$ cat src/rtl/axis_video_pattern_gen.sv
// AXI-Stream video test-pattern source: emits H_ACTIVE x V_ACTIVE raster frames
// with tuser on pixel (0,0) and tlast on the last pixel of every line.
module axis_video_pattern_gen #(
    parameter int D_WIDTH  = 8,
    parameter int H_ACTIVE = 8,
    parameter int V_ACTIVE = 4
) (
    input  logic               clk,
    input  logic               rst,
    input  logic               enable,
    input  logic [1:0]         pattern_sel,
    output logic [D_WIDTH-1:0] m_data,
    output logic               m_valid,
    output logic               m_tlast,
    output logic               m_tuser,
    input  logic               m_ready,
    output logic               frame_done,
    output logic               busy
);

    localparam int XW = (H_ACTIVE > 1) ? $clog2(H_ACTIVE) : 1;
    localparam int YW = (V_ACTIVE > 1) ? $clog2(V_ACTIVE) : 1;
    localparam logic [XW-1:0] X_LAST = XW'(H_ACTIVE - 1);
    localparam logic [YW-1:0] Y_LAST = YW'(V_ACTIVE - 1);

    if ((H_ACTIVE < 2) || (H_ACTIVE % 2 != 0)) begin : g_bad_h_active
        $error("axis_video_pattern_gen: H_ACTIVE must be even and >= 2");
    end
    if ((V_ACTIVE < 2) || (V_ACTIVE % 2 != 0)) begin : g_bad_v_active
        $error("axis_video_pattern_gen: V_ACTIVE must be even and >= 2");
    end

    // IDLE   | no stream, waiting for enable
    // ACTIVE | presenting beats of a frame; m_valid held high until frame end
    typedef enum logic {IDLE, ACTIVE} state_t;

    state_t             state, state_nxt;
    logic [XW-1:0]      x, x_nxt, x_adv;
    logic [YW-1:0]      y, y_nxt, y_adv;
    logic [D_WIDTH-1:0] frame_cnt, frame_cnt_nxt, frame_cnt_inc;
    logic [1:0]         pat, pat_nxt;
    logic [D_WIDTH-1:0] data_nxt;
    logic               valid_nxt, tlast_nxt, tuser_nxt, done_nxt, busy_nxt;
    logic               last_px;

    function automatic logic [D_WIDTH-1:0] pixel(input logic [XW-1:0] px,
                                                 input logic [YW-1:0] py,
                                                 input logic [1:0] p,
                                                 input logic [D_WIDTH-1:0] fc);
        logic [D_WIDTH-1:0] v;
        case (p)
            2'd0:    v = D_WIDTH'(px);
            2'd1:    v = D_WIDTH'(py);
            2'd2:    v = {D_WIDTH{px[0] ^ py[0]}};
            default: v = fc;
        endcase
        return v;
    endfunction

    always_ff @(posedge clk) begin
        if (rst) begin
            state      <= IDLE;
            x          <= '0;
            y          <= '0;
            frame_cnt  <= '0;
            pat        <= '0;
            m_data     <= '0;
            m_valid    <= 1'b0;
            m_tlast    <= 1'b0;
            m_tuser    <= 1'b0;
            frame_done <= 1'b0;
            busy       <= 1'b0;
        end else begin
            state      <= state_nxt;
            x          <= x_nxt;
            y          <= y_nxt;
            frame_cnt  <= frame_cnt_nxt;
            pat        <= pat_nxt;
            m_data     <= data_nxt;
            m_valid    <= valid_nxt;
            m_tlast    <= tlast_nxt;
            m_tuser    <= tuser_nxt;
            frame_done <= done_nxt;
            busy       <= busy_nxt;
        end
    end

    always_comb begin
        state_nxt     = state;
        x_nxt         = x;
        y_nxt         = y;
        frame_cnt_nxt = frame_cnt;
        pat_nxt       = pat;
        data_nxt      = m_data;
        valid_nxt     = m_valid;
        tlast_nxt     = m_tlast;
        tuser_nxt     = m_tuser;
        done_nxt      = 1'b0;
        busy_nxt      = busy;

        last_px       = (x == X_LAST) && (y == Y_LAST);
        frame_cnt_inc = frame_cnt + D_WIDTH'(1);
        if (x == X_LAST) begin
            x_adv = '0;
            y_adv = y + YW'(1);
        end else begin
            x_adv = x + XW'(1);
            y_adv = y;
        end

        case (state)
            IDLE: begin
                valid_nxt = 1'b0;
                busy_nxt  = 1'b0;
                if (enable) begin
                    state_nxt = ACTIVE;
                    pat_nxt   = pattern_sel;
                    x_nxt     = '0;
                    y_nxt     = '0;
                    data_nxt  = pixel('0, '0, pattern_sel, frame_cnt);
                    valid_nxt = 1'b1;
                    tuser_nxt = 1'b1;
                    tlast_nxt = 1'b0;
                    busy_nxt  = 1'b1;
                end
            end
            ACTIVE: begin
                if (m_ready) begin
                    if (last_px) begin
                        done_nxt      = 1'b1;
                        frame_cnt_nxt = frame_cnt_inc;
                        x_nxt         = '0;
                        y_nxt         = '0;
                        if (enable) begin
                            // back-to-back frame: flat pattern must see the new count
                            pat_nxt   = pattern_sel;
                            data_nxt  = pixel('0, '0, pattern_sel, frame_cnt_inc);
                            tuser_nxt = 1'b1;
                            tlast_nxt = 1'b0;
                        end else begin
                            state_nxt = IDLE;
                            data_nxt  = '0;
                            valid_nxt = 1'b0;
                            tuser_nxt = 1'b0;
                            tlast_nxt = 1'b0;
                            busy_nxt  = 1'b0;
                        end
                    end else begin
                        x_nxt     = x_adv;
                        y_nxt     = y_adv;
                        data_nxt  = pixel(x_adv, y_adv, pat, frame_cnt);
                        tuser_nxt = (x_adv == '0) && (y_adv == '0);
                        tlast_nxt = (x_adv == X_LAST);
                    end
                end
            end
            default: state_nxt = IDLE;
        endcase
    end

endmodule

$ cat config.mk
export PLATFORM = asap7
export DESIGN_NAME = axis_video_pattern_gen
export DESIGN_NICKNAME = d
export VERILOG_FILES = /design/src/rtl/axis_video_pattern_gen.sv
export SDC_FILE = /design/constraint.sdc
export NUM_CORES = 1
export LEC_CHECK = 0
export BUFFER_PORTS_ARGS = -buffer_cell BUFx2_ASAP7_75t_R
export CAP_MARGIN = 5
export CORE_MARGIN = 1.2
export CORE_UTILIZATION = 63
export CORNER = BC
export DETAILED_ROUTE_END_ITERATION = 10
export GPL_TIMING_DRIVEN = 0
export PLACE_DENSITY = 0.93
export SLEW_MARGIN = 5
export SYNTH_ARGS = -nofsm -noshare
export SYNTH_HDL_FRONTEND = slang
export SYNTH_SLANG_ARGS = --single-unit
$ cat constraint.sdc
# times in ps, capacitances in fF
create_clock -name clk -period 640 [get_ports clk]
set_input_delay 0 -clock clk [delete_from_list [all_inputs] [get_ports clk]]
set_output_delay 0 -clock clk [all_outputs]
set_load 10 [all_outputs]
Yosys cells after proc, flatten, opt, wreduce, memory -nomap -nowiden
Index checks and enable logic that the tools add are counted.
{"block": "word_totals", "ff_bits": 28, "in_bits": 6, "word_cells": 78}
{"block": "classes", "add_sub_neg": 3, "eq_ne": 11, "muxes": 39, "bitwise_logic": 3, "reduce_logical": 12}
{"cell": "8-bit 2-to-1 mux", "n": 6}
{"cell": "8-bit one-hot mux with 3 select lines", "n": 1}
{"cell": "8-bit one-hot mux with 2 select lines", "n": 1}
{"cell": "2-bit 2-to-1 mux", "n": 7}
{"cell": "1-bit 2-to-1 mux", "n": 13}
{"cell": "3-bit 2-to-1 mux", "n": 4}
{"cell": "8-bit by 1-bit adder with 8-bit output (second input constant)", "n": 1}
{"cell": "1-bit one-hot mux with 2 select lines", "n": 4}
{"cell": "2-bit one-hot mux with 2 select lines", "n": 2}
{"cell": "2-bit equality test (second input constant)", "n": 3}
{"cell": "3-bit equality test (second input constant)", "n": 2}
{"cell": "2-bit zero test", "n": 3}
{"cell": "2-bit != test (second input constant)", "n": 3}
{"cell": "3-bit one-hot mux with 2 select lines", "n": 1}
{"cell": "3-bit AND reduction", "n": 2}
{"cell": "3-bit OR reduction", "n": 2}
{"cell": "2-bit by 1-bit equality test with 1-bit output (second input constant)", "n": 2}
{"cell": "2-bit AND reduction", "n": 2}
{"cell": "3-bit by 1-bit adder with 3-bit output (second input constant)", "n": 1}
{"cell": "3-bit zero test", "n": 1}
{"cell": "2-bit by 1-bit adder with 2-bit output (second input constant)", "n": 1}
{"cell": "1-bit logical AND", "n": 2}
{"cell": "2-bit by 1-bit != test with 1-bit output (second input constant)", "n": 1}
{"cell": "1-bit NOT", "n": 2}
{"cell": "1-bit XOR", "n": 1}

Longest topological paths before layout
Gate-level depths: netlist (run 1).
{"block": "logic_depth", "ltp_word": 7, "ltp_mapped": 8, "ltp_nobuf": 5}

Worst setup path before layout (run 1)
No wires, ideal clock.
{"block": "synth_timing", "path_kind": "register to register", "from": "register x[1]", "to": "register frame_cnt[2]", "t_arrival_ps": 206.2, "setup_slack_ps": 418.8, "stages_incl_launch_ff": 9, "path_buffers": 3, "period_less_slack_ps": 221.2, "cell_sequence": "DFFHQNx1 BUFx6f OR5x1 BUFx3 OR3x2 BUFx3 OR3x1 XOR2x2 AND2x2"}
{"block": "synth_via", "elab_chain_len": 3}
{"element": "from (decl)", "line_no": "38", "rtl": "logic [XW-1:0] x, x_nxt, x_adv;"}
{"element": "from (signal assigned)", "line_no": "75", "rtl": "x <= x_nxt;"}
{"element": "3-bit equality test", "line_no": "101", "rtl": "last_px = (x == X_LAST) && (y == Y_LAST);"}
{"element": "1-bit logical AND", "line_no": "101"}
{"element": "3-bit AND reduction (no source line)"}
{"element": "to (signal assigned)", "line_no": "77", "rtl": "frame_cnt <= frame_cnt_nxt;"}
{"element": "to (decl)", "line_no": "40", "rtl": "logic [D_WIDTH-1:0] frame_cnt, frame_cnt_nxt, frame_cnt_inc;"}
Every way passes these cells.
A chain may end at the register's enable or synchronous reset.

Worst setup path in the final report (run 1)
{"block": "layout_timing", "from": "register x[1]", "to": "register m_data[6]"}
{"block": "layout_via", "elab_chain_len": 7, "word_cells_on_any_way": 9}
{"element": "3-bit equality test (*)", "line_no": "101, 103"}
{"element": "3-bit 2-to-1 mux or 2-bit 2-to-1 mux (tied branches)", "line_no": "103", "rtl": "if (x == X_LAST) begin"}
{"element": "1-bit XOR", "line_no": "54", "rtl": "2'd2: v = {D_WIDTH{px[0] ^ py[0]}};"}
{"element": "8-bit one-hot mux with 3 select lines", "line_no": "51", "rtl": "case (p)"}
{"element": "8-bit 2-to-1 mux (*)", "line_no": "129", "rtl": "if (last_px) begin"}
{"element": "8-bit 2-to-1 mux (*)", "line_no": "128", "rtl": "if (m_ready) begin"}
{"element": "8-bit one-hot mux with 2 select lines (*)", "line_no": "111", "rtl": "case (state)"}
{"element": "to (signal assigned)", "line_no": "79", "rtl": "m_data <= data_nxt;"}
{"element": "to (decl)", "line_no": "12", "rtl": "output logic [D_WIDTH-1:0] m_data,"}
Mark *: on every way between the ends. The rest lies on a longest branch, timed or not. The select of a mux whose other input is x is not followed.

==> results of run 1 <==
metal layers:
| layer | share of wire (%) | track usage (%) | vias to the layer above |
|---|---|---|---|
| M1 | - | - | 747 |
| M2 | 44 | 17.9 | 943 |
| M3 | 46 | 13.1 | 89 |
| M4 | 8.9 | 1.66 | 6 |
| M5 | 0.94 | 0.949 | 0 |
| M6 | 0 | 0 | 0 |
| M7 | 0 | 0 | - |
layout by cell type, fill, tap and decap left out, types with 3 or more instances in the layout:
cell	instances
AO21x1	7
BUFx2	41
BUFx3	5
OAI21x1	6
OR3x1	17
INVx1	30
AOI221x1	7
DFFHQNx1	28
NOR2x1	11
AND2x2	8
OA21x2	17
NAND2x1	9
OR4x1	5
OR3x4	3
XNOR2x2	6
OA211x2	5
AOI21x1	4
AND3x1	5
flip-flops by register name (all words and copies together), names as in the netlist:
| register | flops |
|---|---|
| frame_done | 1 |
| y | 2 |
| m_tuser | 1 |
| pat | 2 |
| state | 1 |
| x | 3 |
| frame_cnt | 8 |
| m_tlast | 1 |
| busy | 1 |
| m_data | 8 |
tightest hold or removal path, stage by stage:
cell and delay [ps]:
BUFx2 11, BUFx2 16, AND2x2 18, OAI21x1 8
INVx1 5
power groups by stage:
| stage | registers, mW | logic (mW) | clock network [mW] |
|---|---|---|---|
| 2_1_floorplan | 0.0730 | 0.0241 | 0 |
| 3_3_place_gp | 0.0731 | 0.0288 | 0 |
| 3_5_place_dp | 0.0732 | 0.0290 | 0 |
| 4_1_cts | 0.0708 | 0.0308 | 0.0287 |
| 5_1_grt | 0.0710 | 0.0320 | 0.0306 |
| 6_report | 0.0708 | 0.0308 | 0.0283 |
logic make-up after synthesis:
| kind of cell | count (synthesis) | synth area share [%] |
|---|---|---|
| simple gates | 68 | 25.8 |
| compound gates | 51 | 25.3 |
| buf+inv | 47 | 11.2 |
| flops | 28 | 32.6 |
| xor+xnor | 8 | 5.12 |
area by class of cell:
type,instances,share of cell area [%]
flip-flops and latches,28,28.4
well taps,44,4.46
multi-input cells,127,49.0
repair buffers,29,7.35
inverters,30,4.56
clock inverters,1,0.254
clock buffers,3,0.761
plain buffers,17,5.22
final timing paths:
kind / start / endpoint / slack (ps) / cells past startpoint
max reg2reg: x[1]$_SDFFE_PP0P_ / m_data[6]$_SDFFE_PP0P_ / 404 / 9
min reg2reg: m_data[3]$_SDFFE_PP0P_ / m_data[3]$_SDFFE_PP0P_ / 45 / 1
max: x[1]$_SDFFE_PP0P_ / m_data[6]$_SDFFE_PP0P_ / 404 / 9
min: enable / busy$_SDFFE_PP0P_ / 4 / 5
==> results.sh, run 1 <==
export IMPL_hold_violations=0
export IMPL_yosys_area_top_type="DFFHQNx1"
export IMPL_synth_nets=208
export IMPL_post_cts_setup_buffers=0
export IMPL_end_kind="flip-flop"
export IMPL_wl_per_cell_um=1.52
export IMPL_period_share_pct=36.9
export IMPL_areaGrowthSynthToFinish_pct=14.7
export IMPL_path_cells="BUFx6f, OR5x1, BUFx3, OR4x2, BUFx6f, OA21x2, OA21x2, AOI221x1, BUFx2"
export IMPL_critical_path_required_ps=672
export IMPL_dieWidth_um=8.71
export IMPL_finalSetupViolations=0
export IMPL_synth_flop_cell="DFFHQNx1"
export IMPL_syn_area_um2=25.1
export IMPL_wl_m2_um=187
export IMPL_start_util_pct=67.4
export IMPL_fin_crit_ps=236
export IMPL_antennaDiodeCount=0
export IMPL_die_h_um=8.71
export IMPL_nFillCells=188
export IMPL_seq_power_share_pct=54.5
export IMPL_synth_common_cells="INVx1, DFFHQNx1, OA21x2, OR3x1, NOR2x1"
export IMPL_path_class="flip-flop to flip-flop"
export IMPL_place_ws_ps=412
export IMPL_drt_vias_per_instance=6.40
export IMPL_critical_path_max_stage_delay_ps=43
export IMPL_die_area_um2=75.8
export IMPL_dp_cells=263
export IMPL_ys_ff_latch=28
export IMPL_p_switching_mw=0.0423
export IMPL_relSlewSlack_pct=80.3
export IMPL_final_core_util_pct=77.3
export IMPL_synthDominantCellAreaShare_pct=32.6
export IMPL_path_delay_family="simple AND/OR/NAND/NOR gates"
export IMPL_startpoint_type="flip-flop"
export IMPL_synth_distinct_cells=33
export IMPL_cts_tree="built"
export IMPL_synth_area_top_cells="DFFHQNx1, OA21x2, OR3x1, AOI221x1, INVx1"
export IMPL_multiInputGateArea_um2=14.1
export IMPL_grt_use_total_pct=6.95
export IMPL_clkSinkCount=28
export IMPL_num_io_pins=19
export IMPL_status="finished clean"
export IMPL_grt_pass1_vias=1629
export IMPL_gp_congestion=0.475
export IMPL_syn_inst=202
export IMPL_cts_resized=0
export IMPL_hold_class="input pin to flip-flop"
export IMPL_cp_max_fo=10
export IMPL_coreArea_um2=37.2
export IMPL_powerDensity_nw_per_um2=4520
export IMPL_wl_m4_um=38
export IMPL_drtIter0Drc=11
export IMPL_rsz0062_at_grt="false"
export IMPL_slowest_stage="DFFHQNx1"
export IMPL_synth_most_common_cell="INVx1"
export IMPL_swShare_pct=32.6
export IMPL_drc_errors=0
export IMPL_portBuffers=17
export IMPL_cts_buffer_depth=2
export IMPL_totalPowerFinal_mw=0.130
export IMPL_num_rows=22
export IMPL_holdBufCountCts=12
export IMPL_num_vias=1785
export IMPL_worst_path_buf_inv=4
export IMPL_yosysSeqAreaShare_pct=32.6
export IMPL_setup_slack_ps=404
export IMPL_syn_area_per_cell_um2=0.124
export IMPL_grt_pass1_wl_um=712
export IMPL_cp_arrival_ps=269
export IMPL_overflow=0
export IMPL_clock_skew_ps=4.21
export IMPL_cts_buffers_inserted=3
export IMPL_first_pass_iters=2
export IMPL_slew_violations=0
export IMPL_yosysWarnings=1
export IMPL_layoutNonFillerInstCount=279
export IMPL_regArea_um2=8.16
export IMPL_cap_viol_max_count=0
export IMPL_path_clk_slew_ps=35
export IMPL_htreeDepth=1
export IMPL_ant_nets=0
export IMPL_clockPowerShare_pct=21.8
export IMPL_fmax_mhz=4230
export IMPL_p_leak_nw=18.3
export IMPL_vdd_ir_drop_worst_mv=1.67
export IMPL_nNetsFinal=242
export IMPL_grt_max_degree=17
export IMPL_layout_drive_gt1_share_pct=42.6
export IMPL_route_m3_wl_um=195
export IMPL_final_area_um2=28.8
export IMPL_internal_power_mw=0.0876
export IMPL_cts_root_buf="BUFx2"
export IMPL_power_frac_comb_pct=23.7
export IMPL_insertion_delay_ps=39
export IMPL_async_flop_share_pct=0
export IMPL_wirelength_um=425
export IMPL_placed_cell_area_um2=27.6
export IMPL_hold_ws_ps=4.40
export IMPL_dp_final_hpwl_um=314
export IMPL_tightest_slew_ps=63.1
export IMPL_setup_tns_ps=0
Power figures use the tool's default switching activity.
==> run 2: changes to the inputs <==
CORE_UTILIZATION = 59   (was 63)
PLACE_DENSITY = 0.88   (was 0.93)
clock period = 230 ps   (was 640 ps; I/O delays follow)
==> run 2 against run 1 <==
- routed wire length increased by 4.0%
- final area increased by 1.9%
- global-route usage about the same
- die area increased by 4.9%
- via count increased by 2.4%
- critical endpoint unchanged
- largest power group unchanged
==> results.sh, run 2 (synthesis results as in run 1) <==
export IMPL_fmax_mhz=4370
export IMPL_dieWidth_um=8.92
export IMPL_num_io_pins=19
export IMPL_insertion_delay_ps=39
export IMPL_coreArea_um2=39.9
export IMPL_grt_pass1_vias=1598
export IMPL_rsz0062_at_grt="true"
export IMPL_multiInputGateArea_um2=14.1
export IMPL_htreeDepth=1
export IMPL_wl_m2_um=194
export IMPL_drt_vias_per_instance=6.39
export IMPL_cp_max_fo=6
export IMPL_wl_m4_um=41
export IMPL_hold_ws_ps=3.88
export IMPL_die_h_um=8.92
export IMPL_portBuffers=17
export IMPL_clock_skew_ps=4.54
export IMPL_antennaDiodeCount=0
export IMPL_cts_tree="built"
export IMPL_relSlewSlack_pct=80.3
export IMPL_wirelength_um=442
export IMPL_dp_final_hpwl_um=321
export IMPL_gp_congestion=0.483
export IMPL_layoutNonFillerInstCount=286
export IMPL_final_common_cell="BUFx2"
export IMPL_num_vias=1827
export IMPL_grt_use_total_pct=6.98
export IMPL_placed_cell_area_um2=27.6
export IMPL_cts_buffer_depth=2
export IMPL_cts_root_buf="BUFx2"
export IMPL_hold_violations=0
export IMPL_final_core_util_pct=73.4
export IMPL_cap_viol_max_count=0
export IMPL_vdd_ir_drop_worst_mv=4.55
export IMPL_reg_top3="frame_cnt: 8 flops, m_data: 8 flops, x: 3 flops"
export IMPL_status="finished clean"
export IMPL_tightest_slew_ps=63.0
export IMPL_layout_drive_gt1_share_pct=43.8
export IMPL_totalPowerFinal_mw=0.367
export IMPL_dp_cells=265
export IMPL_powerDensity_nw_per_um2=12500
export IMPL_clkSinkCount=28
export IMPL_start_util_pct=62.8
export IMPL_startpoint_type="flip-flop"
export IMPL_num_rows=23
export IMPL_finalSetupViolations=0
export IMPL_nFillCells=206
export IMPL_drc_errors=0
export IMPL_areaGrowthSynthToFinish_pct=16.9
export IMPL_path_class="flip-flop to flip-flop"
export IMPL_grt_pass1_wl_um=720
export IMPL_top_layer_used="M5"
export IMPL_die_area_um2=79.5
export IMPL_regArea_um2=8.16
export IMPL_ant_nets=0
export IMPL_path_clk_slew_ps=35
export IMPL_hold_class="input pin to flip-flop"
export IMPL_drtIter0Drc=18
export IMPL_first_pass_iters=2
export IMPL_grt_max_degree=16
export IMPL_setup_tns_ps=0
export IMPL_overflow=0
export IMPL_fin_crit_ps=229
export IMPL_final_area_um2=29.3
export IMPL_critical_path_required_ps=256
export IMPL_nNetsFinal=247
export IMPL_cp_arrival_ps=255
export IMPL_p_leak_nw=19.1
export IMPL_wl_per_cell_um=1.55
export IMPL_place_ws_ps=1.77
export IMPL_end_kind="flip-flop"
export IMPL_layout_common_cells="BUFx2, INVx1, DFFHQNx1"
export IMPL_period_share_pct=99.5
export IMPL_cts_buffers_inserted=3
export IMPL_route_m3_wl_um=201
export IMPL_setup_slack_ps=1.21
export IMPL_slew_violations=0
run 2: changes by cell type in the layout (fill, tap and decap cells not counted), sizes merged:
cell	delta
BUF	+6
INV	-1
run 2: final timing paths:
path,from,end,slack [ps],cells after the start
max,x[2]$_SDFFE_PP0P_,m_data[6]$_SDFFE_PP0P_,1,8
min,enable,pat[1]$_SDFFE_PP0P_,4,4
max reg2reg,x[2]$_SDFFE_PP0P_,m_data[6]$_SDFFE_PP0P_,1,8
min reg2reg,m_data[5]$_SDFFE_PP0P_,m_data[5]$_SDFFE_PP0P_,44,1
run 2: what timing repair did:
action                     4_1_cts  5_1_grt
setup buffers                    1        4
pin swaps                        1        4
setup endpoints to repair        2        6
resized for setup                0        0
cloned                           0        1
hold buffers                    11        0
hold endpoints to repair        13        0
run 2: metal layers:
layer | track usage (%) | up-vias
M2 | 17.7 | 987
M6 | 0 | 0
M3 | 12.9 | 77
M5 | 1.58 | 0
M7 | 0 | -
M1 | - | 757
M4 | 1.72 | 6
run 2: worst max-delay path, cell delays in order (launching register included):
cell	delay [ps]
DFFHQNx1	40
BUFx3	18
OR5x1	33
BUFx3	18
OR4x2	39
BUFx2	21
OA21x2	18
OA21x2	17
AOI221x1	11
run 2: layout make-up:
class / instances / share of cell area [%]
Buffer: 17 / 5.13
Clock buffer: 4 / 1.14
Inverter: 30 / 4.48
Multi-Input combinational cell: 127 / 48.1
Sequential cell: 28 / 27.9
Tap cell: 46 / 4.58
Timing Repair Buffer: 34 / 8.71
run 2: where the power goes:
group | switching, mW | internal (mW)
registers | 0.00475 | 0.192
clock network | 0.0559 | 0.0284
logic | 0.0548 | 0.0307
total | 0.115 | 0.251
